<file path="config.mk">
export PLATFORM = asap7
export DESIGN_NAME = i_fetch_flat
export DESIGN_NICKNAME = d
export VERILOG_FILES = /design/src/rtl/i_fetch_pkg.sv /design/src/rtl/i_fetch_if.sv /design/src/rtl/i_fetch_fifo.sv /design/src/rtl/i_fetch.sv /design/src/flat_wrapper.sv
export SDC_FILE = /design/constraint.sdc
export NUM_CORES = 1
export LEC_CHECK = 0
export BUFFER_PORTS_ARGS = -buffer_cell BUFx4_ASAP7_75t_R
export CORE_ASPECT_RATIO = 1.2
export CORE_MARGIN = 2.5
export CORE_UTILIZATION = 25
export CORNER = BC
export DETAILED_ROUTE_END_ITERATION = 10
export HOLD_SLACK_MARGIN = 3.0
export PLACE_DENSITY = 0.45
export SYNTH_ARGS = -nofsm -noshare
export SYNTH_HDL_FRONTEND = slang
export SYNTH_SLANG_ARGS = --single-unit
</file>
<file path="constraint.sdc">
# times in ps, capacitances in fF
create_clock -name clk -period 523 [get_ports clk]
set_input_delay 26.15 -clock clk [delete_from_list [all_inputs] [get_ports clk]]
set_output_delay 26.15 -clock clk [all_outputs]
set_load 10 [all_outputs]
</file>
<file path="src/rtl/i_fetch_pkg.sv">
// i_fetch_pkg: shared constants, FSM state and prefetch entry type for the fetch stage.
package i_fetch_pkg;
    localparam int WORD_W = 32;
    localparam logic [WORD_W-1:0] IF_RESET_PC  = 32'h0000_0000;
    localparam logic [WORD_W-1:0] IF_NOP_INSTR = 32'h5400_0000;
    typedef enum logic [1:0] {IDLE, REQ, SQUASH} fetch_state_e;
    typedef struct packed {
        logic [WORD_W-1:0] instr;
        logic [WORD_W-1:0] pc_plus_four;
    } fifo_entry_t;
endpackage

</file>
<file path="src/rtl/i_fetch_if.sv">
// i_fetch_if: instruction-memory request/ready handshake between fetch (master) and memory (slave).
interface i_fetch_if;
    import i_fetch_pkg::*;
    logic              req;
    logic [WORD_W-1:0] addr;
    logic              ready;
    logic [WORD_W-1:0] data;
    modport master(output req, addr, input ready, data);
    modport slave(input req, addr, output ready, data);
endinterface

</file>
<file path="src/rtl/i_fetch_fifo.sv">
// fetch_fifo: prefetch FIFO of {instr, pc_plus_four} entries with push/pop/flush.
module fetch_fifo
    import i_fetch_pkg::*;
#(
    parameter int DEPTH = 2
) (
    input  logic                       clk,
    input  logic                       rst,
    input  logic                       push,
    input  logic                       pop,
    input  logic                       flush,
    input  fifo_entry_t                din,
    output fifo_entry_t                dout,
    output logic [$clog2(DEPTH):0]     count,
    output logic                       full,
    output logic                       empty
);
    localparam int PW = $clog2(DEPTH);
    localparam int CW = PW + 1;
    fifo_entry_t   mem_q [DEPTH];
    logic [PW-1:0] wr_q, wr_d, rd_q, rd_d;
    logic [CW-1:0] cnt_q, cnt_d;
    always_comb begin
        wr_d  = flush ? '0 : wr_q + PW'(push);
        rd_d  = flush ? '0 : rd_q + PW'(pop);
        cnt_d = flush ? '0 : cnt_q + CW'(push) - CW'(pop);
    end
    always_ff @(posedge clk or posedge rst) begin
        if (rst) begin
            wr_q  <= '0;
            rd_q  <= '0;
            cnt_q <= '0;
        end else begin
            wr_q  <= wr_d;
            rd_q  <= rd_d;
            cnt_q <= cnt_d;
        end
    end
    // Storage needs no reset: the count alone decides which entries are live.
    always_ff @(posedge clk) begin
        if (push && !flush) mem_q[wr_q] <= din;
    end
    assign dout  = mem_q[rd_q];
    assign count = cnt_q;
    assign full  = cnt_q == CW'(DEPTH);
    assign empty = cnt_q == '0;
endmodule

</file>
<file path="src/rtl/i_fetch.sv">
// i_fetch: PC, imem fetch FSM, prefetch FIFO and IF/ID register feeding i_decode.
// Optional IF_PERF_CNT_EN adds fetch_count/bubble_count outputs.
module i_fetch
    import i_fetch_pkg::*;
#(
    parameter logic [WORD_W-1:0] RESET_PC   = IF_RESET_PC,
    parameter logic [WORD_W-1:0] NOP_INSTR  = IF_NOP_INSTR,
    parameter int                FIFO_DEPTH = 2
) (
    input  logic              clk,
    input  logic              rst,
    input  logic              stall,
    input  logic              redirect,
    input  logic [WORD_W-1:0] target,
    i_fetch_if.master         imem,
    output logic [WORD_W-1:0] instruction,
    output logic [WORD_W-1:0] pc_plus_four,
    output logic              if_valid
`ifdef IF_PERF_CNT_EN
    ,
    output logic [WORD_W-1:0] fetch_count,
    output logic [WORD_W-1:0] bubble_count
`endif
);
    localparam int CW = $clog2(FIFO_DEPTH) + 1;
    localparam logic [CW-1:0] DEPTH_C = CW'(FIFO_DEPTH);
    fetch_state_e      state_q, state_d;
    logic [WORD_W-1:0] pc_q, pc_d, addr_q, addr_d;
    logic [WORD_W-1:0] instr_q, instr_d, ppf_q, ppf_d;
    logic              valid_q, valid_d;
    logic              push, pop, full, empty;
    logic [CW-1:0]     fifo_cnt;
    fifo_entry_t       head, entry;
    assign push  = state_q == REQ && imem.ready && !redirect;
    assign pop   = !stall && !redirect && !empty;
    assign entry = '{instr: imem.data, pc_plus_four: pc_q + 32'd4};
    fetch_fifo #(.DEPTH(FIFO_DEPTH)) u_fifo (
        .clk(clk), .rst(rst), .push(push), .pop(pop), .flush(redirect),
        .din(entry), .dout(head), .count(fifo_cnt), .full(full), .empty(empty)
    );
    // SQUASH keeps presenting the abandoned address while pc already holds the target.
    assign imem.req  = state_q != IDLE;
    assign imem.addr = state_q == SQUASH ? addr_q : pc_q;
    always_comb begin
        state_d = state_q;
        addr_d  = addr_q;
        pc_d    = redirect ? (target & ~32'd3) : push ? pc_q + 32'd4 : pc_q;
        case (state_q)
            IDLE:    state_d = full ? IDLE : REQ;
            REQ:     begin
                if (imem.ready)
                    state_d = (redirect || (fifo_cnt + CW'(push) - CW'(pop)) < DEPTH_C) ? REQ : IDLE;
                else if (redirect) begin
                    state_d = SQUASH;
                    addr_d  = pc_q;
                end
            end
            SQUASH:  state_d = imem.ready ? REQ : SQUASH;
            default: state_d = IDLE;
        endcase
    end
    always_comb begin
        instr_d = stall ? instr_q : pop ? head.instr : NOP_INSTR;
        ppf_d   = pop ? head.pc_plus_four : ppf_q;
        valid_d = stall ? valid_q : pop;
    end
    always_ff @(posedge clk or posedge rst) begin
        if (rst) begin
            state_q <= IDLE;
            pc_q    <= RESET_PC;
            addr_q  <= RESET_PC;
            instr_q <= NOP_INSTR;
            ppf_q   <= RESET_PC;
            valid_q <= 1'b0;
        end else begin
            state_q <= state_d;
            pc_q    <= pc_d;
            addr_q  <= addr_d;
            instr_q <= instr_d;
            ppf_q   <= ppf_d;
            valid_q <= valid_d;
        end
    end
    assign instruction  = instr_q;
    assign pc_plus_four = ppf_q;
    assign if_valid     = valid_q;
`ifdef IF_PERF_CNT_EN
    logic [WORD_W-1:0] fetch_cnt_q, fetch_cnt_d, bubble_cnt_q, bubble_cnt_d;
    always_comb begin
        fetch_cnt_d  = fetch_cnt_q + 32'(push);
        bubble_cnt_d = bubble_cnt_q + 32'(!stall && !pop);
    end
    always_ff @(posedge clk or posedge rst) begin
        if (rst) begin
            fetch_cnt_q  <= '0;
            bubble_cnt_q <= '0;
        end else begin
            fetch_cnt_q  <= fetch_cnt_d;
            bubble_cnt_q <= bubble_cnt_d;
        end
    end
    assign fetch_count  = fetch_cnt_q;
    assign bubble_count = bubble_cnt_q;
`endif
endmodule
</file>
<file path="src/flat_wrapper.sv">
// flat-port wrapper written by rule: the top's interface ports become plain ports
module i_fetch_flat import i_fetch_pkg::*;
#(
    parameter logic [WORD_W-1:0] RESET_PC   = IF_RESET_PC,
    parameter logic [WORD_W-1:0] NOP_INSTR  = IF_NOP_INSTR,
    parameter int                FIFO_DEPTH = 2
)
  (clk, rst, stall, redirect, target, instruction, pc_plus_four, if_valid, imem_req, imem_addr, imem_ready, imem_data);
  i_fetch_if imem_i ();
  input  logic clk;
  input  logic rst;
  input  logic stall;
  input  logic redirect;
  input  logic [WORD_W-1:0] target;
  output logic [WORD_W-1:0] instruction;
  output logic [WORD_W-1:0] pc_plus_four;
  output logic if_valid;
  output wire logic [$bits(imem_i.req)-1:0] imem_req;
  output wire logic [$bits(imem_i.addr)-1:0] imem_addr;
  input wire logic [$bits(imem_i.ready)-1:0] imem_ready;
  input wire logic [$bits(imem_i.data)-1:0] imem_data;
  assign imem_req = imem_i.req;
  assign imem_addr = imem_i.addr;
  assign imem_i.ready = imem_ready;
  assign imem_i.data = imem_data;
  i_fetch #(.RESET_PC(RESET_PC), .NOP_INSTR(NOP_INSTR), .FIFO_DEPTH(FIFO_DEPTH)) u_core (.clk(clk), .rst(rst), .stall(stall), .redirect(redirect), .target(target), .imem(imem_i), .instruction(instruction), .pc_plus_four(pc_plus_four), .if_valid(if_valid));
endmodule
</file>
== Word-level counts from Yosys, hierarchy flattened ==
Memories as Yosys holds them, arrays and structs flattened.
Cells that the tools add are included.

* Magnitude comparators: 1
* Reduce and logical (&&, ||, !) cells: 14
* Muxes and demuxes: 15
* Bitwise logic cells: 1
* Add/sub/neg operators: 5
* Eq/ne operators: 4

{| class="wikitable"
|+ Operator list
! cell !! count
|-
| two-way mux 32 bit || 4
|-
| adder 32 x 3 -> 32 bit, second input constant || 1
|-
| two-way mux 2 bit || 4
|-
| two-way mux 1 bit || 6
|-
| case mux 2 bit (3 select lines) || 1
|-
| logical AND 1 bit || 5
|-
| equality test 2 bit, second input constant || 2
|-
| zero test 2 bit || 2
|-
| nonzero test 2 bit || 2
|-
| zero test 1 bit || 3
|-
| != test 3 bit, second input constant || 1
|-
| AND reduction 3 bit || 1
|-
| adder 1 bit || 2
|-
| adder 2 x 1 -> 2 bit || 1
|-
| equality test 2 x 1 -> 1 bit, second input constant || 1
|-
| < comparator 2 bit, second input constant || 1
|-
| subtractor 2 x 1 -> 2 bit || 1
|-
| logical OR 1 bit || 1
|-
| inverter 1 bit || 1
|}

* Word-level logic and storage cells: 50
* Output and inout port bits: 98
* Flip-flop bits (word level): 135
* Memories: 1
* Bits of input ports: 69
* RAM bits: 128

{| class="wikitable"
|+ Memory list
! name !! depth !! bits a word !! read ports !! clocked after memory_dff !! write ports !! line !! text
|-
| u_core.u_fifo.mem_q || 2 || 64 || 1 || 0 || 1 || i_fetch_fifo.sv:20 || <nowiki>fifo_entry_t mem_q [DEPTH];</nowiki>
|}

== Longest topological paths before layout ==
Gate-level depths: netlist (run 1).

* Depth after elaboration: 10
* Mapped depth: 8
* Depth with buffers taken out: 5

== By module ==
A second synthesis (run 1) with hierarchy kept.

* Cells, all modules: 1346
* Area total of the unflattened synthesis: 187.572 sq um

{| class="wikitable"
|+ Modules (own cells, without submodules)
! module !! area each (sq um) !! seq. area each (sq um) !! cells an instance !! instances
|-
| i_fetch || 102.395 || 48.143 || 698 || 1
|-
| fetch_fifo || 85.176 || 38.841 || 648 || 1
|}

== Least setup slack after synthesis (run 1) ==
OpenSTA, ideal clock, no wires.

* Path type: reg-to-reg
* Start: reg u_core.pc_q[5]
* End: mem u_core.u_fifo.mem_q[0][30] (netlist name)
* Path buffers: 2
* Arrival time: 237.0 ps
* Library setup time: 15.2 ps
* Cell stages (with the launch flop): 8
* Clock period less this slack: 252.1 ps
* Setup slack: 270.9 ps
* Required time: 507.8 ps
* Cells stage by stage: DFFASRHQNx1 OR5x1 BUFx3 OR5x1 BUFx3 OR4x1 XOR2x2 AO21x1

* Word-level cells in the longest chain between the ends: 1

{| class="wikitable"
|+ Ends and longest elaborated chain
! what !! line !! text
|-
| from (decl) || i_fetch.sv:28 || <nowiki>logic [WORD_W-1:0] pc_q, pc_d, addr_q, addr_d;</nowiki>
|-
| from (signal assigned) || i_fetch.sv:77 || <nowiki>pc_q <= pc_d;</nowiki>
|-
| adder 32 x 3 -> 32 bit || i_fetch.sv:36 || <nowiki>assign entry = '{instr: imem.data, pc_plus_four: pc_q + 32'd4};</nowiki>
|-
| to (decl) || i_fetch_fifo.sv:20 ||
|}

Every way passes these cells.

== Worst setup path in the final report (run 1) ==
* Start: reg u_core.state_q[1]
* End: out imem_addr[26]

* Word-level cells in the longest chain between the ends: 2

{| class="wikitable"
|+ Ends and longest elaborated chain
! what !! line !! text
|-
| from (decl) || i_fetch.sv:27 || <nowiki>fetch_state_e state_q, state_d;</nowiki>
|-
| from (signal assigned) || i_fetch.sv:76 || <nowiki>state_q <= state_d;</nowiki>
|-
| equality test 2 bit || i_fetch.sv:43 || <nowiki>assign imem.addr = state_q == SQUASH ? addr_q : pc_q;</nowiki>
|-
| two-way mux 32 bit || i_fetch.sv:43 ||
|-
| to (decl) || flat_wrapper.sv:19 || <nowiki>output wire logic [$bits(imem_i.addr)-1:0] imem_addr;</nowiki>
|}

Every way passes these cells.

==> impl_metrics.py, run 1 <==
metrics = {
    "run_status": {
        "outcome": "completed",
    },
    "worst_setup_path": {
        "critPathMaxFanout": 26,
        "rr_worst_depth": 5,
        "cp.required_ps": 497,
        "worstPathArrival_ps": 358,
        "cp.depth": 5,
        "timing.critical_path.buf_inv": 3,
        "crit_slowest_cell": "INVx1",
        "worst_setup_path_end_kind": "output pin",
        "crit_path_cell_trace": "INVx1 > NAND2x1 > BUFx3 > AOI21x1 > BUFx4",
        "cpPeakStageDelay_ps": 64,
        "start_kind": "register",
        "path_delay_family": "buffers and inverters",
        "worst-setup-path-type": "reg -> out",
        "r2r_slack_ps": 172,
    },
    "placed_design": {
        "post-place-ws_ps": 178,
        "placed_area_sq_um": 195,
        "dpl.hpwl_um": 2910,
        "place.port_buffers": 160,
        "finalWeightedCongestion": 0.518,
    },
    "clock_network": {
        "tritoncts": "built",
        "path_clk_slew_ps": 16,
        "htree_levels": 1,
        "numCtsBuffers": 16,
        "ctsResizeCount": 0,
        "insertion_delay_ps": 68,
        "clkSinkCount": 253,
        "cts_root_buf": "BUFx8",
        "clock_path_buffers": 3,
    },
    "die": {
        "ioPinCount": 167,
        "rows": 106,
        "design.die.area_sq_um": 982,
        "fp.dieH_um": 33.8,
        "die_w_um": 29.0,
        "start_util_pct": 25.2,
        "core_sq_um": 686,
    },
    "sta": {
        "min_period_over_period_pct": 73.5,
        "rsz0062_at_grt": "false",
        "fin_crit_ps": 385,
        "slew_headroom_pct": 33.3,
        "tns_ps": 0,
        "fin_worst_skew_ps": 7.00,
        "hold_viol_final": 0,
        "worst_pin_slew_ps": 213,
        "max_freq_mhz": 2600,
        "slew_viol_final": 0,
        "setup_slack_ps": 138,
        "finalSetupViolations": 0,
    },
    "synthesis": {
        "async_flop_share_pct": 51.0,
        "ys.flop_type": "DFFASRHQNx1",
        "synth_area_per_cell_sq_um": 0.140,
        "synth_seq_cells": 253,
        "yosys.area.top_type_share_pct": 28.2,
        "syn_inst": 1235,
        "synth_area_sq_um": 173,
        "ys_seq_area_share_pct": 49.1,
        "yosysMostFrequentCell": "AO21x1",
        "synth_warnings": 1,
        "synthTopCellsByCount": "154 x AO21x1, 129 x DFFASRHQNx1, 129 x NAND2x1, 124 x DFFHQNx1, 108 x INVx1",
        "synth_cell_types": 29,
        "ys_top_cells_by_area": "DFFASRHQNx1 28%, DFFHQNx1 21%, AO21x1 7.8%, NAND2x1 6.5%, AND2x2 4.2%",
        "synth_top_cell_by_area": "DFFASRHQNx1",
    },
    "final_layout": {
        "nets": 1725,
        "fillers": 3162,
        "area_growth_syn_to_layout_pct": 25.5,
        "diodes": 0,
        "drive_gt1_share_pct": 36.7,
        "utilization_pct": 31.7,
        "fin_area_sq_um": 217,
    },
    "power_and_ir_drop": {
        "ir_worst_vdd_mv": 3.81,
        "p_leak_nw": 121,
        "power.density_nw_per_um2": 15900,
        "power.total_mw": 3.46,
    },
    "routing": {
        "wl_um": 4490,
        "drtPass1Iterations": 5,
        "ant_nets": 0,
        "wl_per_cell_um": 2.39,
        "drt_iter0_markers": 318,
        "via_per_inst": 6.54,
        "drc": 0,
        "vias": 12300,
    },
    "global_routing": {
        "track_usage_pct": 5.41,
        "grt-ovfl-total": 0,
        "grt_pass1_wl_um": 6800,
        "grt_max_degree": 91,
        "grt_pass1_vias": 11500,
    },
    "worst_hold_path": {
        "hp-class": "in -> reg",
        "hold_depth": 2,
    },
    "flow_run": {
        "maxCapViolCount": 0,
    },
}
area by class of cell:
type / instances / area (sq um) / area share, %
clock buffer: 21 / 6.24 / 2.87
timing repair buffer: 375 / 32.4 / 14.9
tap: 212 / 6.18 / 2.84
clock inverter: 7 / 0.977 / 0.449
inverter: 108 / 4.77 / 2.19
multi-input combinational: 769 / 75.9 / 34.9
sequential: 253 / 85.1 / 39.1
tie: 133 / 5.82 / 2.68
layer usage:
layer	wire (um)	GRT usage [%]	vias up
M1	-	-	4786
M2	1860	12.4	6890
M3	2070	10.6	517
M4	414	2.07	93
M5	143	1.22	0
M6	0	0	0
M7	0	0	-
logic make-up after synthesis:
kind of cell    Yosys count  synth area share, %
compound gates          333                 19.6
xor+xnor                 41                 3.81
buf+inv                 211                 7.10
other cells               2               0.0505
simple gates            395                 20.3
flops                   253                 49.1
metrics by stage:
step	instances	hold slack, ps
2_1_floorplan	1366	21.5
3_3_place_gp	1649	38.2
3_5_place_dp	1649	38.5
4_1_cts	1877	3.02
5_1_grt	1878	4.72
6_report	1878	6.86
where the power goes:
part | total, mW | internal [mW] | leakage (nW) | switching [mW]
Clock | 0.641 | 0.349 | 6.85 | 0.291
Sequential | 1.38 | 1.17 | 33.6 | 0.206
Combinational | 1.44 | 0.660 | 80.7 | 0.779
worst register-to-register path, stage by stage, from the launching register on:
cell and delay, ps:
DFFASRHQNx1 74, OR5x1 59, OR5x1 96, OR5x1 66, XOR2x2 26, AO21x1 13
flip-flops by register name, summed over array words and instances (netlist names):
name,cells
u_core.u_fifo.mem_q,124
u_core.if_valid,1
u_core.u_fifo.count,2
u_core.u_fifo.rd_q,1
u_core.pc_q,30
u_core.pc_plus_four,30
u_core.u_fifo.wr_q,1
u_core.addr_q,30
u_core.state_q,2
u_core.instruction,32
layout by cell type, fill, tap and decap left out, drive strengths merged:
master / instances
AOI21: 58
AO32: 29
OA211: 35
INV: 114
OR4: 20
XOR2: 33
OAI21: 12
TIELO: 4
AO21: 154
TIEHI: 129
BUF: 396
XNOR2: 8
DFFASRHQN: 129
OA21: 37
OR5: 8
NAND2: 129
AND3: 43
CKINVDC: 1
OR3: 28
OR2: 10
AO221: 3
DFFHQN: 124
AND4: 3
NOR2: 71
AND2: 83
AOI22: 3
AO22: 2
worst paths after layout:
kind	start	end
max	u_core.state_q[1]	imem_addr[26]
min	redirect	u_core.pc_q[10]
max reg2reg	u_core.pc_q[2]	u_core.pc_q[23]
min reg2reg	u_core.addr_q[22]	u_core.addr_q[22]
max in group asynchronous	rst	u_core.pc_plus_four[5]
min in group asynchronous	rst	u_core.instruction[15]
repair_timing:
action,4_1_cts,5_1_grt
setup buffers,0,0
hold buffers,200,1
hold endpoints to repair,159,1
Power figures use the tool's default switching activity.
==> run 2, diff against run 1 <==
- PLACE_DENSITY: 0.45 -> 0.46
- clock period: 523 -> 313 ps (I/O delays scaled with it)
==> impl_metrics.py, run 2 (synthesis results as in run 1) <==
metrics = {
    "worst_setup_path": {
        "crit_path_cell_trace": "INVx1 > BUFx3 > NAND2x1 > BUFx3 > AOI21x1 > BUFx4",
        "start_kind": "register",
        "worst-setup-path-type": "reg -> out",
        "crit_top_cell": "BUFx3",
        "cpPeakStageDelay_ps": 59,
        "critPathMaxFanout": 33,
        "worst_setup_path_end_kind": "output pin",
        "worstPathArrival_ps": 281,
        "rr_worst_depth": 7,
        "timing.rr.end": "u_core.pc_q[30]",
        "r2r_slack_ps": 27,
        "r2r_start": "u_core.pc_q[6]",
        "crit_path_end": "imem_addr[22]",
        "critPathLaunch": "u_core.state_q[1]",
        "cp.required_ps": 297,
        "crit_slowest_cell": "DFFASRHQNx1",
    },
    "sta": {
        "slew_viol_final": 0,
        "fin_worst_skew_ps": 6.67,
        "finalSetupViolations": 0,
        "fin_crit_ps": 296,
        "tns_ps": 0,
        "min_period_over_period_pct": 94.6,
        "hold_viol_final": 0,
        "slew_headroom_pct": 44.1,
        "worst_pin_slew_ps": 179,
        "rsz0062_at_grt": "false",
        "max_freq_mhz": 3380,
    },
    "final_layout": {
        "final_cell_mix": "246 x BUFx2, 160 x BUFx4, 154 x AO21x1, 129 x DFFASRHQNx1, 129 x TIEHIx1",
        "regMostFlops": "u_core.u_fifo.mem_q",
        "diodes": 0,
        "largest_reg_flops": 124,
        "layout_commonest_cell": "BUFx2",
        "drive_gt1_share_pct": 39.2,
        "fillers": 3301,
        "fin_area_sq_um": 222,
        "nets": 1793,
        "area_growth_syn_to_layout_pct": 28.3,
    },
    "routing": {
        "vias": 12600,
        "via_per_inst": 6.48,
        "ant_nets": 0,
        "drc": 0,
        "wl_per_cell_um": 2.34,
        "wl_um": 4550,
        "drt_iter0_markers": 284,
        "drtPass1Iterations": 4,
    },
    "die": {
        "ioPinCount": 167,
        "core_sq_um": 686,
        "start_util_pct": 25.2,
        "rows": 106,
        "design.die.area_sq_um": 982,
        "fp.dieH_um": 33.8,
        "die_w_um": 29.0,
    },
    "clock_network": {
        "htree_levels": 1,
        "clkSinkCount": 253,
        "cts_root_buf": "BUFx8",
        "insertion_delay_ps": 66,
        "clock_path_buffers": 3,
        "numCtsBuffers": 16,
        "postCtsHoldBufs": 243,
        "ctsResizeCount": 0,
        "cts_setup_buffers": 0,
        "path_clk_slew_ps": 15,
        "tritoncts": "built",
    },
    "power_and_ir_drop": {
        "power.total_mw": 5.74,
        "power.density_nw_per_um2": 25800,
        "p_leak_nw": 125,
        "ir_worst_vdd_mv": 5.37,
    },
    "global_routing": {
        "grt_max_degree": 64,
        "grt_pass1_vias": 11500,
        "grt-ovfl-total": 0,
        "track_usage_pct": 5.43,
        "grt_pass1_wl_um": 6810,
    },
    "worst_hold_path": {
        "hp-class": "in -> reg",
        "holdCritStartpoint": "imem_data[28]",
    },
    "placed_design": {
        "finalWeightedCongestion": 0.536,
        "place.port_buffers": 160,
        "dpl.hpwl_um": 3030,
        "placed_area_sq_um": 198,
    },
    "flow_run": {
        "maxCapViolCount": 0,
    },
    "run_status": {
        "outcome": "completed",
    },
}
run 2: changes by cell type in the layout (fill, tap and decap cells not counted), sizes merged:
cell,before,now
INV,114,113
CKINVDC,1,0
BUF,396,466
run 2: per-stage QoR:
step / cells / util, % / hold slack, ps / setup WS, ps
global route: 1946 / 32.4 / 3.47 / 3.52
detailed placement: 1674 / 28.9 / 31.4 / 39.4
CTS: 1945 / 32.4 / 3.14 / 10.9
floorplan: 1366 / - / 11.0 / 60.9
global placement: 1674 / 28.9 / 31.6 / 40.3
finish: 1946 / 32.4 / 5.72 / 16.8
run 2: area by class of cell:
cell class	instances	area, sq um	area share, %
flip-flops and latches	253	85.1	38.3
well taps	212	6.18	2.78
repair buffers	443	38.1	17.2
inverters	108	4.77	2.15
clock buffers	23	5.95	2.68
clock inverters	5	0.379	0.171
multi-input cells	769	75.9	34.2
tie cells	133	5.82	2.62
run 2: power breakdown:
group / switching (mW) / leakage, nW / total [mW] / internal, mW
clock network: 0.458 / 6.09 / 0.991 / 0.533
registers: 0.324 / 33.6 / 2.28 / 1.96
logic: 1.34 / 85.3 / 2.47 / 1.13
run 2: worst min-delay path by stage:
stage	to	depth (start not counted)	slack, ps
after floorplan	u_core.state_q[1]	1	11
after global placement	u_core.state_q[1]	2	32
after detailed placement	u_core.state_q[1]	2	31
after CTS	u_core.u_fifo.mem_q[1][42]	5	3
after global routing	u_core.u_fifo.mem_q[1][38]	5	3
final	u_core.u_fifo.mem_q[1][60]	5	6
run 2: layer usage:
layer	share of wire, %	up-vias	routed length (um)	global-route usage [%]
M7	0	-	0	0
M6	0	0	0	0
M5	3.0	0	135	1.13
M4	8.8	98	400	1.91
M3	46	485	2110	10.8
M2	42	7103	1900	12.6
M1	-	4922	-	-
run 2: critical path: cells and delay by family (launching register included):
family,cells,cell delay (ps)
flops,1,59
compound gates,1,12
buf+inv,4,110
simple gates,1,23
==> run 3, diff against run 2 <==
- ABC_AREA: default -> 1
==> impl_metrics.py, run 3 <==
metrics = {
    "routing": {
        "vias": 12500,
        "wl_um": 4510,
        "via_per_inst": 6.26,
        "drc": 0,
        "drt_iter0_markers": 203,
        "ant_nets": 0,
        "drtPass1Iterations": 4,
        "wl_per_cell_um": 2.25,
    },
    "final_layout": {
        "regArea_sq_um": 85.1,
        "largest_reg_flops": 124,
        "regMostFlops": "u_core.u_fifo.mem_q",
        "final_cell_mix": "289 x BUFx2, 200 x AO21x1, 183 x NOR2x1, 160 x BUFx4, 140 x INVx1",
        "layout_commonest_cell": "BUFx2",
        "drive_gt1_share_pct": 33.3,
        "area_growth_syn_to_layout_pct": 30.3,
        "nets": 1853,
        "diodes": 0,
        "fillers": 3264,
        "fin_area_sq_um": 226,
        "utilization_pct": 32.9,
        "multi_input_area_sq_um": 75.2,
    },
    "global_routing": {
        "grtUsagem2_pct": 12.0,
        "track_usage_pct": 5.42,
        "grt-ovfl-total": 0,
        "grt_pass1_wl_um": 6790,
        "busiest_layer": "M2",
        "use_m4_pct": 1.66,
        "grt_pass1_vias": 11900,
        "grt_max_degree": 65,
        "gr-usage-m3_pct": 11.3,
    },
    "flow_run": {
        "maxCapViolCount": 0,
    },
    "sta": {
        "worst_pin_slew_ps": 135,
        "max_freq_mhz": 3460,
        "tns_ps": 0,
        "fin_crit_ps": 289,
        "rsz0062_at_grt": "false",
        "slew_viol_final": 0,
        "min_period_over_period_pct": 92.4,
        "slew_headroom_pct": 57.7,
        "setup_slack_ps": 23.9,
        "fin_worst_skew_ps": 7.66,
        "finalSetupViolations": 0,
        "hold_viol_final": 0,
    },
    "synthesis": {
        "synth_cell_types": 37,
        "syn_inst": 1243,
        "synth_top_cell_by_area": "DFFASRHQNx1",
        "yosysMostFrequentCell": "AO21x1",
        "synthTopCellsByCount": "200 x AO21x1, 183 x NOR2x1, 143 x INVx1, 133 x NAND2x1, 129 x DFFASRHQNx1",
        "synth_warnings": 1,
        "synth_area_sq_um": 173,
        "ys.flop_type": "DFFASRHQNx1",
        "ys_top_cells_by_area": "DFFASRHQNx1 28%, DFFHQNx1 21%, AO21x1 10%, NOR2x1 9.2%, NAND2x1 6.7%",
        "synth_area_per_cell_sq_um": 0.139,
        "synth_seq_cells": 253,
        "yosys.area.top_type_share_pct": 28.2,
        "ys_seq_area_share_pct": 49.1,
        "async_flop_share_pct": 51.0,
    },
    "worst_setup_path": {
        "crit_slowest_cell": "DFFASRHQNx1",
        "critPathMaxFanout": 32,
        "start_kind": "register",
        "r2r_slack_ps": 24,
        "timing.rr.end": "u_core.u_fifo.mem_q[0][11]",
        "crit_path_cell_trace": "INVx2 > NOR2x1 > NAND2x2 > NOR2x2 > AND2x4 > INVx2 > NOR2x1 > AO21x1",
        "rr_worst_depth": 8,
        "cp.required_ps": 375,
        "r2r_start": "u_core.state_q[1]",
        "worstPathArrival_ps": 351,
        "cpPeakStageDelay_ps": 52,
        "worst_setup_path_end_kind": "register",
        "worst-setup-path-type": "reg -> reg",
    },
    "placed_design": {
        "post-place-ws_ps": 27.2,
        "placed_area_sq_um": 198,
        "finalWeightedCongestion": 0.543,
        "dpl.hpwl_um": 3050,
        "place.port_buffers": 160,
    },
    "run_status": {
        "outcome": "completed",
    },
    "power_and_ir_drop": {
        "power.total_mw": 5.86,
        "power.density_nw_per_um2": 26000,
        "ir_worst_vdd_mv": 5.54,
        "p_leak_nw": 120,
    },
    "clock_network": {
        "path_clk_slew_ps": 15,
        "htree_levels": 1,
        "insertion_delay_ps": 67,
        "tritoncts": "built",
        "ctsResizeCount": 0,
        "clkSinkCount": 253,
        "clock_path_buffers": 3,
        "numCtsBuffers": 16,
        "cts_root_buf": "BUFx8",
    },
    "worst_hold_path": {
        "holdCritStartpoint": "target[23]",
        "hp-class": "in -> reg",
        "hold_end": "u_core.pc_q[23]",
        "hold_depth": 7,
    },
    "die": {
        "rows": 106,
        "fp.dieH_um": 33.8,
        "start_util_pct": 25.2,
        "design.die.area_sq_um": 982,
        "ioPinCount": 167,
        "core_sq_um": 686,
        "die_w_um": 29.0,
    },
}
[run 3: worst max-delay path, delay by kind of cell (launching register included)]
family	cells	cell delay, ps
AND/OR/NAND/NOR	5	123
AO/OA/AOI/OAI	1	18
buffers and inverters	2	61
flip-flops	1	52
[run 3: cells by family after synthesis]
kind of cell / after synthesis / synth area share (%)
compound gates: 368 / 21.9
xor+xnor: 22 / 2.05
buf+inv: 226 / 7.39
flops: 253 / 49.1
other cells: 2 / 0.0505
simple gates: 372 / 19.5
[run 3: per-layer routing]
layer / wire length (um) / vias to the layer above
M7: 0 / -
M6: 0 / 0
M5: 126 / 0
M4: 369 / 95
M3: 2190 / 471
M2: 1830 / 7010
M1: - / 4973
[run 3: power by group]
group | switching, mW | leakage (nW) | internal [mW] | total [mW]
Clock | 0.472 | 6.29 | 0.539 | 1.01
Combinational | 1.41 | 80.9 | 1.11 | 2.52
Sequential | 0.349 | 33.0 | 1.98 | 2.33
Total | 2.23 | 120 | 3.63 | 5.86
[run 3: worst max-delay path by stage]
stage                           start                         end  slack, ps  cells past startpoint
global route        u_core.state_q[0]                imem_addr[4]         16                      7
detailed placement  u_core.state_q[1]  u_core.u_fifo.mem_q[0][15]         27                      8
CTS                 u_core.state_q[0]                imem_addr[4]         27                      7
global placement    u_core.state_q[1]  u_core.u_fifo.mem_q[0][14]         30                      8
finish              u_core.state_q[1]  u_core.u_fifo.mem_q[0][11]         24                      8
floorplan              u_core.pc_q[2]             u_core.pc_q[28]        109                      8
[run 3: repair_timing]
action,CTS,global route
setup buffers,0,0
hold buffers,286,1
endpoints found under the setup margin,0,0
hold endpoints to repair,171,1
[run 3: layout make-up]
class                   instances  share of cell area, %
flip-flops and latches        253                   37.7
multi-input cells             762                   33.3
repair buffers                473                   17.8
inverters                     145                   2.85
well taps                     212                   2.74
clock buffers                  21                   2.59
tie cells                     133                   2.58
clock inverters                 6                  0.349
[run 3: through the flow]
| step | hold WS (ps) | cells |
|---|---|---|
| global placement | 35.5 | 1691 |
| global route | 10.8 | 2005 |
| CTS | 4.18 | 2004 |
| finish | 13.5 | 2005 |
| floorplan | 17.1 | 1374 |
| detailed placement | 35.6 | 1691 |
